**config.mk**
```make
export PLATFORM = ihp-sg13g2
export DESIGN_NAME = max_reduce_stream_flat
export DESIGN_NICKNAME = d
export VERILOG_FILES = /design/src/rtl/max_reduce_stream_pkg.sv /design/src/rtl/max_reduce_stream_if.sv /design/src/rtl/max_reduce_stream_max2_sel.sv /design/src/rtl/max_reduce_stream.sv /design/src/flat_wrapper.sv
export SDC_FILE = /design/constraint.sdc
export NUM_CORES = 1
export LEC_CHECK = 0
export ABC_AREA = 1
export BUFFER_PORTS_ARGS = -buffer_cell sg13g2_buf_4
export CAP_MARGIN = 20
export CORE_MARGIN = 18
export CORE_UTILIZATION = 27
export DETAILED_ROUTE_END_ITERATION = 8
export RECOVER_POWER = 25
export SLEW_MARGIN = 20
export SYNTH_ARGS = -nofsm -noshare
export SYNTH_HDL_FRONTEND = slang
export SYNTH_SLANG_ARGS = --single-unit
```
**constraint.sdc**
```tcl
create_clock -name clk -period 1.89 [get_ports clk]
set_clock_uncertainty 0.05 [all_clocks]
set_input_delay 0.0945 -clock clk [delete_from_list [all_inputs] [get_ports clk]]
set_output_delay 0.0945 -clock clk [all_outputs]
set_load 0.01 [all_outputs]
```
**src/rtl/max_reduce_stream_pkg.sv**
```systemverilog
// Shared max-plus semiring types for the streaming max-reduction engine.
// The MAXRED_ARGIDX_EN macro sizes the optional winner-index field via MR_IDXW.
package semiring_pkg;

    localparam int SR_W    = 16;
    localparam int MR_N    = 16;
    localparam int MR_IDXW = $clog2(MR_N);

    typedef logic [SR_W-1:0] sr_elem_t;

    typedef enum logic {
        MR_IDLE = 1'b0,
        MR_ACC  = 1'b1
    } mr_state_t;

    // Earlier operand wins ties so the lowest index is kept.
    function automatic sr_elem_t sr_max(input sr_elem_t a, input sr_elem_t b);
        sr_elem_t r;
        if (a >= b) begin
            r = a;
        end else begin
            r = b;
        end
        return r;
    endfunction

endpackage

```
**src/rtl/max_reduce_stream_if.sv**
```systemverilog
// Input beat / output result handshake bundle for max_reduce_stream.
// The out_idx signal exists only when MAXRED_ARGIDX_EN is defined.
interface max_reduce_stream_if
    import semiring_pkg::*;
#(
    parameter int W = SR_W
);
    logic                in_valid;
    logic                in_ready;
    logic [W-1:0]        in_data;
    logic                in_last;
    logic                out_valid;
    logic                out_ready;
    logic [W-1:0]        out_data;
`ifdef MAXRED_ARGIDX_EN
    logic [MR_IDXW-1:0]  out_idx;
`endif

    modport slave (
        input  in_valid, in_data, in_last, out_ready,
        output in_ready, out_valid, out_data
`ifdef MAXRED_ARGIDX_EN
        , output out_idx
`endif
    );

    modport master (
        output in_valid, in_data, in_last, out_ready,
        input  in_ready, out_valid, out_data
`ifdef MAXRED_ARGIDX_EN
        , input out_idx
`endif
    );

endinterface

```
**src/rtl/max_reduce_stream_max2_sel.sv**
```systemverilog
// Two-input unsigned compare/select; o_take_b (MAXRED_ARGIDX_EN only) flags a strict win of i_b.
module max2_sel #(
    parameter int W = 16
) (
    input  logic [W-1:0] i_a,
    input  logic [W-1:0] i_b,
    output logic [W-1:0] o_max
`ifdef MAXRED_ARGIDX_EN
    ,
    output logic         o_take_b
`endif
);

    logic w_take_b;

    // Strict compare keeps i_a on ties.
    always_comb begin
        w_take_b = (i_b > i_a);
        if (w_take_b) begin
            o_max = i_b;
        end else begin
            o_max = i_a;
        end
    end

`ifdef MAXRED_ARGIDX_EN
    assign o_take_b = w_take_b;
`endif

endmodule

```
**src/rtl/max_reduce_stream.sv**
```systemverilog
// Streaming max-reduction: folds groups of up to N beats into their maximum, one result per group.
// Define MAXRED_ARGIDX_EN to also track and emit the winning beat index on out_idx.
module max_reduce_stream
    import semiring_pkg::*;
#(
    parameter int W = SR_W,
    parameter int N = MR_N
) (
    input  logic              clk,
    input  logic              rst_n,
    max_reduce_stream_if.slave bus
);

    localparam int              IDXW     = $clog2(N);
    localparam logic [IDXW-1:0] LAST_IDX = IDXW'(N - 1);

    mr_state_t        r_state;
    logic [W-1:0]     r_acc;
    logic [IDXW-1:0]  r_cnt;
    logic             r_out_valid;
    logic [W-1:0]     r_out_data;

    logic             w_in_ready;
    logic             w_accept;
    logic             w_close;
    logic [W-1:0]     w_base;
    logic [W-1:0]     w_win;

`ifdef MAXRED_ARGIDX_EN
    logic [IDXW-1:0]  r_aidx;
    logic [IDXW-1:0]  r_out_idx;
    logic [IDXW-1:0]  w_win_idx;
    logic             w_take_b;
`endif

    // Handshake and close detection; the first beat of a group is compared against itself.
    always_comb begin
        w_in_ready = !(r_out_valid && !bus.out_ready);
        w_accept   = bus.in_valid && w_in_ready;
        w_close    = w_accept && (bus.in_last || (r_cnt == LAST_IDX));
        if (r_state == MR_IDLE) begin
            w_base = bus.in_data;
        end else begin
            w_base = r_acc;
        end
    end

    max2_sel #(.W(W)) u_max2 (
        .i_a      (w_base),
        .i_b      (bus.in_data),
        .o_max    (w_win)
`ifdef MAXRED_ARGIDX_EN
        ,
        .o_take_b (w_take_b)
`endif
    );

`ifdef MAXRED_ARGIDX_EN
    // Winner index: restart at 0 for a new group, move only on a strict win.
    always_comb begin
        if (r_state == MR_IDLE) begin
            w_win_idx = {IDXW{1'b0}};
        end else if (w_take_b) begin
            w_win_idx = r_cnt;
        end else begin
            w_win_idx = r_aidx;
        end
    end
`endif

    // Group FSM, beat counter, accumulator and output result register.
    always_ff @(posedge clk or negedge rst_n) begin
        if (!rst_n) begin
            r_state     <= MR_IDLE;
            r_acc       <= {W{1'b0}};
            r_cnt       <= {IDXW{1'b0}};
            r_out_valid <= 1'b0;
            r_out_data  <= {W{1'b0}};
`ifdef MAXRED_ARGIDX_EN
            r_aidx      <= {IDXW{1'b0}};
            r_out_idx   <= {IDXW{1'b0}};
`endif
        end else begin
            if (w_close) begin
                r_state     <= MR_IDLE;
                r_cnt       <= {IDXW{1'b0}};
                r_out_valid <= 1'b1;
                r_out_data  <= w_win;
`ifdef MAXRED_ARGIDX_EN
                r_out_idx   <= w_win_idx;
`endif
            end else begin
                if (w_accept) begin
                    r_state <= MR_ACC;
                    r_acc   <= w_win;
                    r_cnt   <= r_cnt + IDXW'(1);
`ifdef MAXRED_ARGIDX_EN
                    r_aidx  <= w_win_idx;
`endif
                end
                // A taken result is dropped unless a new close beat replaces it above.
                if (bus.out_ready) begin
                    r_out_valid <= 1'b0;
                end
            end
        end
    end

    assign bus.in_ready  = w_in_ready;
    assign bus.out_valid = r_out_valid;
    assign bus.out_data  = r_out_data;
`ifdef MAXRED_ARGIDX_EN
    assign bus.out_idx   = r_out_idx;
`endif

endmodule
```
**src/flat_wrapper.sv**
```systemverilog
// flat-port wrapper written by rule: the top's interface ports become plain ports
module max_reduce_stream_flat import semiring_pkg::*;
#(
    parameter int W = SR_W,
    parameter int N = MR_N
)
  (clk, rst_n, bus_in_valid, bus_in_data, bus_in_last, bus_out_ready, bus_in_ready, bus_out_valid, bus_out_data);
  max_reduce_stream_if #(.W(W)) bus_i ();
  input  logic clk;
  input  logic rst_n;
  input wire logic [$bits(bus_i.in_valid)-1:0] bus_in_valid;
  input wire logic [$bits(bus_i.in_data)-1:0] bus_in_data;
  input wire logic [$bits(bus_i.in_last)-1:0] bus_in_last;
  input wire logic [$bits(bus_i.out_ready)-1:0] bus_out_ready;
  output wire logic [$bits(bus_i.in_ready)-1:0] bus_in_ready;
  output wire logic [$bits(bus_i.out_valid)-1:0] bus_out_valid;
  output wire logic [$bits(bus_i.out_data)-1:0] bus_out_data;
  assign bus_i.in_valid = bus_in_valid;
  assign bus_i.in_data = bus_in_data;
  assign bus_i.in_last = bus_in_last;
  assign bus_i.out_ready = bus_out_ready;
  assign bus_in_ready = bus_i.in_ready;
  assign bus_out_valid = bus_i.out_valid;
  assign bus_out_data = bus_i.out_data;
  max_reduce_stream #(.W(W), .N(N)) u_core (.clk(clk), .rst_n(rst_n), .bus(bus_i));
endmodule
```
==> reports/qor.yml, run 1 <==
max_slew_margin: 0.850
synth_fp_nets: 324
rsz0062_at_grt: "false"
nNetsFinal: 388
maxCapViolCount: 0
synth_seq_cells: 38
ios: 39
grt_overflow_total: 0
crit_type: "flop to flop"
synth_comb_area_leader: "simple AND/OR/NAND/NOR gates"
ys_seq_area_frac: 0.449
power.density_mw_per_mm2: 593
netlist_area_mm2: 0.00415
clk_path_buf_depth: 2
groute.usage.overall: 0.0443
worstMarginPinSlew_ns: 0.376
cts_root_buf: "buf_4"
path_clk_slew_ns: 0.04
synthMuxAreaShare: 0.00437
netlist_top_cells_area: "dfrbpq_1 (45%), nand2_1 (9.6%), a21oi_1 (7.7%)"
gp_congestion: 0.476
cp.arrival_ns: 1.73
power.total_mw: 2.83
finalHoldViolCount: 0
routed_wl_um: 7830
wl_per_cell_um: 21.3
core_area_mm2: 0.0149
p_leak_nw: 653
dpl.hpwl_um: 6300
synth-compound-area-share: 0.139
syn_inst: 303
required_ns: 1.94
well_tap_count: 0
ant_nets: 0
syn_to_final_growth_pct: 15.2
peakVddDrop_uv: 6500
antenna_cells: 0
yosys.cell_count.top_type: "nand2_1"
via_per_inst: 5.57
drv_slew: 0
cts.sinks: 38
hold_class: "input pin to flop"
htreeDepth: 3
cpPeakStageDelay_ns: 0.22
synth_xor_area_frac: 0
grt_max_degree: 9
tns_ns: 0
die_h_um: 160
setup_viol_count_final: 0
start_util: 0.278
worst-path-max-fanout: 8
cts_tree: "done"
drv_fanout: 0
grt_pass1_vias: 2087
hold_slack_ns: 0.0521
cts_buffers: 9
vias: 2044
synth_ff_type: "dfrbpq_1"
worstPathCellList: "buf_2 > buf_1 > nand2b_1 > o21ai_1 > nor2_1 > nand3_1 > nor2_2 > nand3_1 > nand2_2 > buf_1 > nand2_1 > o21ai_1 > a21oi_1"
worstSetupEndpointType: "flop"
core.rowCount: 32
avgSynthCellArea_um2: 13.7
dieArea_mm2: 0.0256
synth_top_area_frac: 0.449
status: "finished, final reports clean"
io_buffers: 38
antenna_found_initial: 0
insertion_delay_ns: 0.24
synth_common_cells: "nand2_1 (55), nor2_1 (41), dfrbpq_1 (38), a21oi_1 (35), inv_1 (30)"
grt_pass1_wl_um: 12800
drc: 0
synth.distinct_cells: 26
cts_setup_buffers: 0
timing.fmax_mhz: 595
yosysTopAreaCell: "dfrbpq_1"
worstSetupStartpointType: "flop"
dr.pass1.iters: 4
post-route-min-period_ns: 1.68
synthSimpleGateAreaFrac: 0.305
finalCritPeriodShare: 0.889
yosysWarnings: 1
drt_iter0_drc: 87
chipWidth_um: 160
slowest_stage: "dfrbpq_2"
drive_gt1_frac: 0.128
## logic make-up (layout without fill, tap and decap cells)
kind of cell | Yosys count | after routing
buffers and inverters | 46 | 110
muxes | 1 | 1
and+or+nand+nor | 155 | 155
AOI/OAI and AO/OA | 63 | 63
DFF | 38 | 38
## routing by layer
layer	wire length, um	GRT usage
Metal2	4350	0.115
Metal3	3320	0.0679
Metal4	157	0
Metal5	0	0
## metrics by stage
| step | instance area [um^2] | utilization | setup WS (ns) | cells |
|---|---|---|---|---|
| after floorplan | 4150 | - | 0.509 | 303 |
| after global placement | 4670 | 0.313 | 0.223 | 355 |
| after detailed placement | 4670 | 0.313 | 0.199 | 355 |
| after CTS | 4810 | 0.322 | 0.170 | 366 |
| after global routing | 4780 | 0.320 | 0.0290 | 367 |
| final | 4780 | 0.320 | 0.210 | 367 |
## cells in the final DEF, fill, tap and decap left out
cell / instances
nand2_1: 55
a21oi_1: 35
dlygate4sd2_1: 8
o21ai_1: 26
nor3_2: 1
dfrbpq_1: 37
nand2b_2: 1
and2_1: 2
buf_4: 33
nand3b_1: 2
nand2_2: 3
inv_1: 32
nor2b_1: 2
a21o_1: 1
nor2_1: 41
buf_2: 3
dfrbpq_2: 1
a22oi_1: 1
nor3_1: 4
nor2b_2: 1
nand3_1: 27
buf_1: 32
nand2b_1: 12
inv_4: 1
nor2_2: 3
or2_1: 1
dlygate4sd3_1: 1
mux2_1: 1
## worst max-delay path: cells and delay by family, from the launching register on
family	cells	cell delay [ns]
simple gates	7	0.60
buf+inv	3	0.44
compound gates	3	0.24
flops	1	0.22
## repair_timing
action                     in CTS  in global routing
setup endpoints to repair       0                  2
hold endpoints to repair        0                  1
gates resized for setup         0                  1
hold buffers                    0                  1
## area by class of cell
type | instances | area (um^2)
Clock inverter | 2 | 10.9
Inverter | 31 | 174
Clock buffer | 9 | 131
Multi-Input combinational cell | 219 | 1860
Sequential cell | 38 | 1860
Fill cell | 1022 | 10100
Timing Repair Buffer | 68 | 740
## worst paths after layout
kind / start / to / slack [ns] / cells after the start
max: u_core.r_state / u_core.r_acc[11] / 0.21 / 13
min: bus_out_ready / u_core.bus.out_valid / 0.05 / 3
max reg2reg: u_core.r_state / u_core.r_acc[11] / 0.21 / 13
min reg2reg: u_core.bus.out_data[0] / u_core.bus.out_data[0] / 0.25 / 2
max in group asynchronous: rst_n / u_core.r_acc[0] / 0.69 / 5
min in group asynchronous: rst_n / u_core.bus.out_data[13] / 0.49 / 2
## registers in the layout, indices dropped and copies added, names as in the netlist
register / flops
u_core.r_cnt: 4
u_core.r_acc: 16
u_core.bus.out_valid: 1
u_core.bus.out_data: 16
u_core.r_state: 1
## where the power goes
group | total (mW) | switching [mW] | internal (mW)
Combinational | 0.864 | 0.474 | 0.391
Clock | 0.371 | 0.193 | 0.178
Sequential | 1.60 | 0.124 | 1.48
Total | 2.83 | 0.791 | 2.04
Note: power is estimated with default switching activity, not from simulation.
==> run 2: changes to the inputs <==
--- a/config.mk
+++ b/config.mk
@@ -11,6 +11,7 @@
 export CORE_MARGIN = 18
 export CORE_UTILIZATION = 27
 export DETAILED_ROUTE_END_ITERATION = 8
+export MAX_ROUTING_LAYER = Metal4
 export RECOVER_POWER = 25
 export SLEW_MARGIN = 20
 export SYNTH_ARGS = -nofsm -noshare
==> run 2 against run 1 <==
Against the previous run:
- first-iteration DRC count fell by 13%
- critical path type unchanged
- highest routed layer unchanged
- sequential power about the same
- largest cell class unchanged
- clock power is essentially flat
==> reports/qor.yml, run 2 (synthesized netlist as in run 1, its figures left out) <==
io_buffers: 38
sw_frac_of_total: 0.280
well_tap_count: 0
r2r-start: "u_core.r_state"
grt_pass1_wl_um: 12800
power.density_mw_per_mm2: 593
intPower_mw: 2.04
routed_wl_um: 7850
path_clk_slew_ns: 0.04
worst-path-max-fanout: 8
seq_power_share: 0.564
r2r_cells: 13
status: "finished, final reports clean"
crit_type: "flop to flop"
start_util: 0.278
combPwrFrac: 0.305
via_per_inst: 5.55
dpl.hpwl_um: 6300
htreeDepth: 3
grt_max_degree: 9
cp.arrival_ns: 1.74
die_h_um: 160
hold_class: "input pin to flop"
drc: 0
drt_iter0_drc: 76
clk_path_buf_depth: 2
wl_per_cell_um: 21.4
nNetsFinal: 388
power_switching_mw: 0.793
setup_viol_count_final: 0
crit_end: "u_core.r_acc[11]"
dieArea_mm2: 0.0256
place_ws_ns: 0.199
gp_congestion: 0.588
drv_slew: 0
core_area_mm2: 0.0149
fin_util: 0.320
rsz0062_at_grt: "false"
drv_fanout: 0
startpoint: "u_core.r_state"
cts.sinks: 38
maxCapViolCount: 0
final_cell_mix: "nand2_1 (55), nor2_1 (41), dfrbpq_1 (37)"
antenna_found_initial: 0
r2r_slack_ns: 0.21
insertion_delay_ns: 0.23
syn_to_final_growth_pct: 15.2
design_area_mm2: 0.00478
power.total_mw: 2.84
worstSetupStartpointType: "flop"
cts_tree: "done"
instances_no_fill: 367
cts_buffers: 9
ant_nets: 0
cts_setup_buffers: 0
drive_gt1_frac: 0.128
setup_ws_ns: 0.206
finalCritPeriodShare: 0.891
chipWidth_um: 160
required_ns: 1.94
rr_endpoint: "u_core.r_acc[11]"
worstSetupEndpointType: "flop"
max_slew_margin: 0.850
placed_area_mm2: 0.00467
dr.pass1.iters: 4
vias: 2038
grt_overflow_total: 0
post-route-min-period_ns: 1.68
peakVddDrop_uv: 6480
fillers: 1022
grt_pass1_vias: 2093
groute.usage.overall: 0.0614
core.rowCount: 32
p_leak_nw: 653
timing.fmax_mhz: 594
layout_commonest_cell: "nand2_1"
placed_cells: 355
antenna_cells: 0
tns_ns: 0
worstMarginPinSlew_ns: 0.377
hold_slack_ns: 0.0526
cts_root_buf: "buf_4"
p_clk_frac: 0.131
finalHoldViolCount: 0
ios: 39
==> run 2: cell counts in the layout (fill, tap and decap cells not counted) <==
Identical to the previous run, type by type.
==> run 2: worst min-delay path by stage <==
stage,start,endpoint,slack [ns],depth (start not counted)
after CTS,rst_n,u_core.bus.out_data[13],0.01,1
after detailed placement,u_core.bus.out_data[1],u_core.bus.out_data[1],0.24,2
final,bus_out_ready,u_core.bus.out_valid,0.05,3
after floorplan,rst_n,u_core.bus.out_data[0],0.14,0
after global routing,bus_out_ready,u_core.bus.out_valid,0.05,3
after global placement,u_core.r_cnt[3],u_core.r_cnt[3],0.23,2
==> run 2: layout make-up <==
class	count	area, um^2	share of cell area
Timing Repair Buffer	68	740	0.155
Sequential cell	38	1860	0.390
Inverter	31	174	0.0364
Clock inverter	2	10.9	0.00228
Multi-Input combinational cell	219	1860	0.389
Clock buffer	9	131	0.0273
==> run 2: routing by layer <==
metal	vias to the layer above	wire length (um)	track usage	part of all wire
Metal5	-	0	-	0
Metal4	0	120	0	0.015
Metal3	22	3320	0.0679	0.42
Metal2	880	4410	0.114	0.56
Metal1	1136	-	-	-
==> run 2: power groups by stage <==
stage / logic (mW) / clock network (mW) / registers (mW)
floorplan: 0.622 / 0 / 1.61
global placement: 0.889 / 0 / 1.61
detailed placement: 0.906 / 0 / 1.62
CTS: 0.912 / 0.381 / 1.61
global route: 0.987 / 0.419 / 1.63
finish: 0.865 / 0.373 / 1.60
==> run 2: worst max-delay path: stages, from the launching register on <==
cell and delay, ns:
dfrbpq_2 0.22, buf_2 0.12, buf_1 0.15, nand2b_1 0.08
o21ai_1 0.08, nor2_1 0.07, nand3_1 0.09, nor2_2 0.10
nand3_1 0.10, nand2_2 0.07, buf_1 0.17, nand2_1 0.09
o21ai_1 0.07, a21oi_1 0.10
==> run 2: what timing repair did <==
item	4_1_cts	5_1_grt
setup endpoints to repair	0	2
hold endpoints to repair	0	3
hold buffers	0	1
resized for setup	0	1
==> run 3: changes to the inputs <==
--- a/config.mk
+++ b/config.mk
@@ -9,9 +9,10 @@
 export BUFFER_PORTS_ARGS = -buffer_cell sg13g2_buf_4
 export CAP_MARGIN = 20
 export CORE_MARGIN = 18
-export CORE_UTILIZATION = 27
+export CORE_UTILIZATION = 57
 export DETAILED_ROUTE_END_ITERATION = 8
 export MAX_ROUTING_LAYER = Metal4
+export PLACE_DENSITY = 0.81
 export RECOVER_POWER = 25
 export SLEW_MARGIN = 20
 export SYNTH_ARGS = -nofsm -noshare
==> run 3 against run 2 <==
Against the previous run:
- total power increased by 0.30%
- clock power decreased by 2%
- highest routed layer unchanged
- non-clock buffer count unchanged
- flip-flop and latch count unchanged
- wire length decreased by 11%
- register-to-register slack improved by 0.04 ns
- clock-buffer cell count unchanged
- die area decreased by 42%
- utilization increased by 37 points
- critical path depth unchanged
- worst setup slack improved by 0.041 ns
==> reports/qor.yml, run 3 (synthesized netlist as in run 1, its figures left out) <==
sw_frac_of_total: 0.275
finalCritPeriodShare: 0.869
wl_metal2_um: 3710
cpPeakStageDelay_ns: 0.23
rsz0062_at_grt: "false"
well_tap_count: 0
drv_fanout: 0
timing.fmax_mhz: 609
final_cell_mix: "nand2_1 (55), nor2_1 (41), dfrbpq_1 (37)"
cts_buffers: 9
wl_metal3_um: 3070
setup_viol_count_final: 0
combPwrFrac: 0.309
grt_pass1_wl_um: 11600
peakVddDrop_uv: 3770
holdPathStages: 3
min_from: "bus_out_ready"
drt_iter0_drc: 58
crit_type: "flop to flop"
worstMarginPinSlew_ns: 0.303
grt_max_degree: 9
cp.arrival_ns: 1.70
ios: 39
ant_nets: 0
p_leak_nw: 167
nNetsFinal: 388
groute.usage.overall: 0.0988
grt_use_metal4: 0
path_delay_family: "simple AND/OR/NAND/NOR gates"
use_metal2: 0.177
die_h_um: 121
core_area_mm2: 0.00707
drive_gt1_frac: 0.134
maxCapViolCount: 0
insertion_delay_ns: 0.23
instances_no_fill: 367
gp_congestion: 0.593
antenna_found_initial: 0
p_clk_frac: 0.128
drv_slew: 0
r2r_cells: 13
post-route-min-period_ns: 1.64
required_ns: 1.95
wl_per_cell_um: 19.0
status: "finished, final reports clean"
cts.sinks: 38
drc: 0
cts_setup_buffers: 0
worstSetupEndpointType: "flop"
max_slew_margin: 0.879
cts_root_buf: "buf_4"
wl_metal4_um: 180
chipWidth_um: 121
dr.pass1.iters: 4
seqCellArea_mm2: 0.00186
htreeDepth: 3
whs_endpoint: "u_core.bus.out_valid"
power_switching_mw: 0.783
worst-path-max-fanout: 8
dpl.hpwl_um: 5490
worstPathCellList: "buf_8 > buf_1 > nand2b_1 > o21ai_1 > nor2_1 > nand3_1 > nor2_2 > nand3_1 > nand2_2 > buf_1 > nand2b_1 > o21ai_1 > a21oi_1"
r2r_slack_ns: 0.25
via_per_inst: 5.56
hold_class: "input pin to flop"
path_clk_slew_ns: 0.04
multiInputGateArea_mm2: 0.00186
finalHoldViolCount: 0
start_util: 0.587
syn_to_final_growth_pct: 16.7
grt_use_metal3: 0.115
dieArea_mm2: 0.0147
rr_endpoint: "u_core.r_acc[6]"
vias: 2042
r2r-start: "u_core.r_state"
slowest_stage: "dfrbpq_2"
startpoint: "u_core.r_state"
power.density_mw_per_mm2: 588
fillers: 359
seq_power_share: 0.562
grt_pass1_vias: 2102
intPower_mw: 2.06
antenna_cells: 0
grt.busiest_layer: "Metal2"
io_buffers: 38
clk_path_buf_depth: 2
path_buf_inv: 3
tns_ns: 0
layout_commonest_cell: "nand2_1"
cts_tree: "done"
worstSetupStartpointType: "flop"
routed_wl_um: 6960
core.rowCount: 22
grt_overflow_total: 0
placed_cells: 355
run 3: changes by cell type in the layout (fill, tap and decap cells not counted):
cell	change
buf_1	-6
dlygate4sd2_1	+4
buf_8	+2
run 3: worst max-delay path by stage:
stage,depth (start not counted),slack (ns),end
floorplan,13,0.51,u_core.bus.out_data[10]
global placement,13,0.24,u_core.r_acc[12]
detailed placement,13,0.21,u_core.bus.out_data[12]
CTS,15,0.18,u_core.bus.out_data[12]
global route,13,0.03,u_core.r_acc[7]
finish,13,0.25,u_core.r_acc[6]
run 3: what timing repair did:
action | CTS | global route
endpoints found under the setup margin | 0 | 17
hold endpoints to repair | 0 | 5
gates resized for setup | 0 | 2
hold buffers | 0 | 1
run 3: power groups by stage:
stage	Combinational, mW	Sequential (mW)	Clock, mW
after CTS	0.907	1.61	0.375
final	0.880	1.60	0.365
after global routing	0.997	1.63	0.401
after detailed placement	0.900	1.62	0
after floorplan	0.622	1.61	0
after global placement	0.879	1.61	0
run 3: per-stage QoR:
stage               utilization  cell area [um^2]  power, mW  setup slack (ns)  hold WS [ns]
finish                    0.685              4840       2.85             0.247        0.0583
global route              0.685              4840       3.03            0.0290        0.0533
CTS                       0.685              4840       2.89             0.179        0.0109
detailed placement        0.665              4700       2.52             0.209         0.245
global placement          0.665              4700       2.49             0.239         0.240
floorplan                     -              4150       2.23             0.509         0.142
run 3: tightest hold or removal path, cell delays in order:
cell	delay, ns
buf_4	0.06
nand2b_1	0.09
nand2_1	0.05
run 3: area by class of cell:
type / instances / share of cell area
clock buffers: 9 / 0.0270
clock inverters: 2 / 0.00225
inverters: 31 / 0.0360
multi-input cells: 219 / 0.384
flip-flops and latches: 38 / 0.385
repair buffers: 68 / 0.166
run 3: layer usage:
metal,vias to the layer above,share of wire
Metal5,-,0
Metal4,0,0.026
Metal3,32,0.44
Metal2,876,0.53
Metal1,1134,-
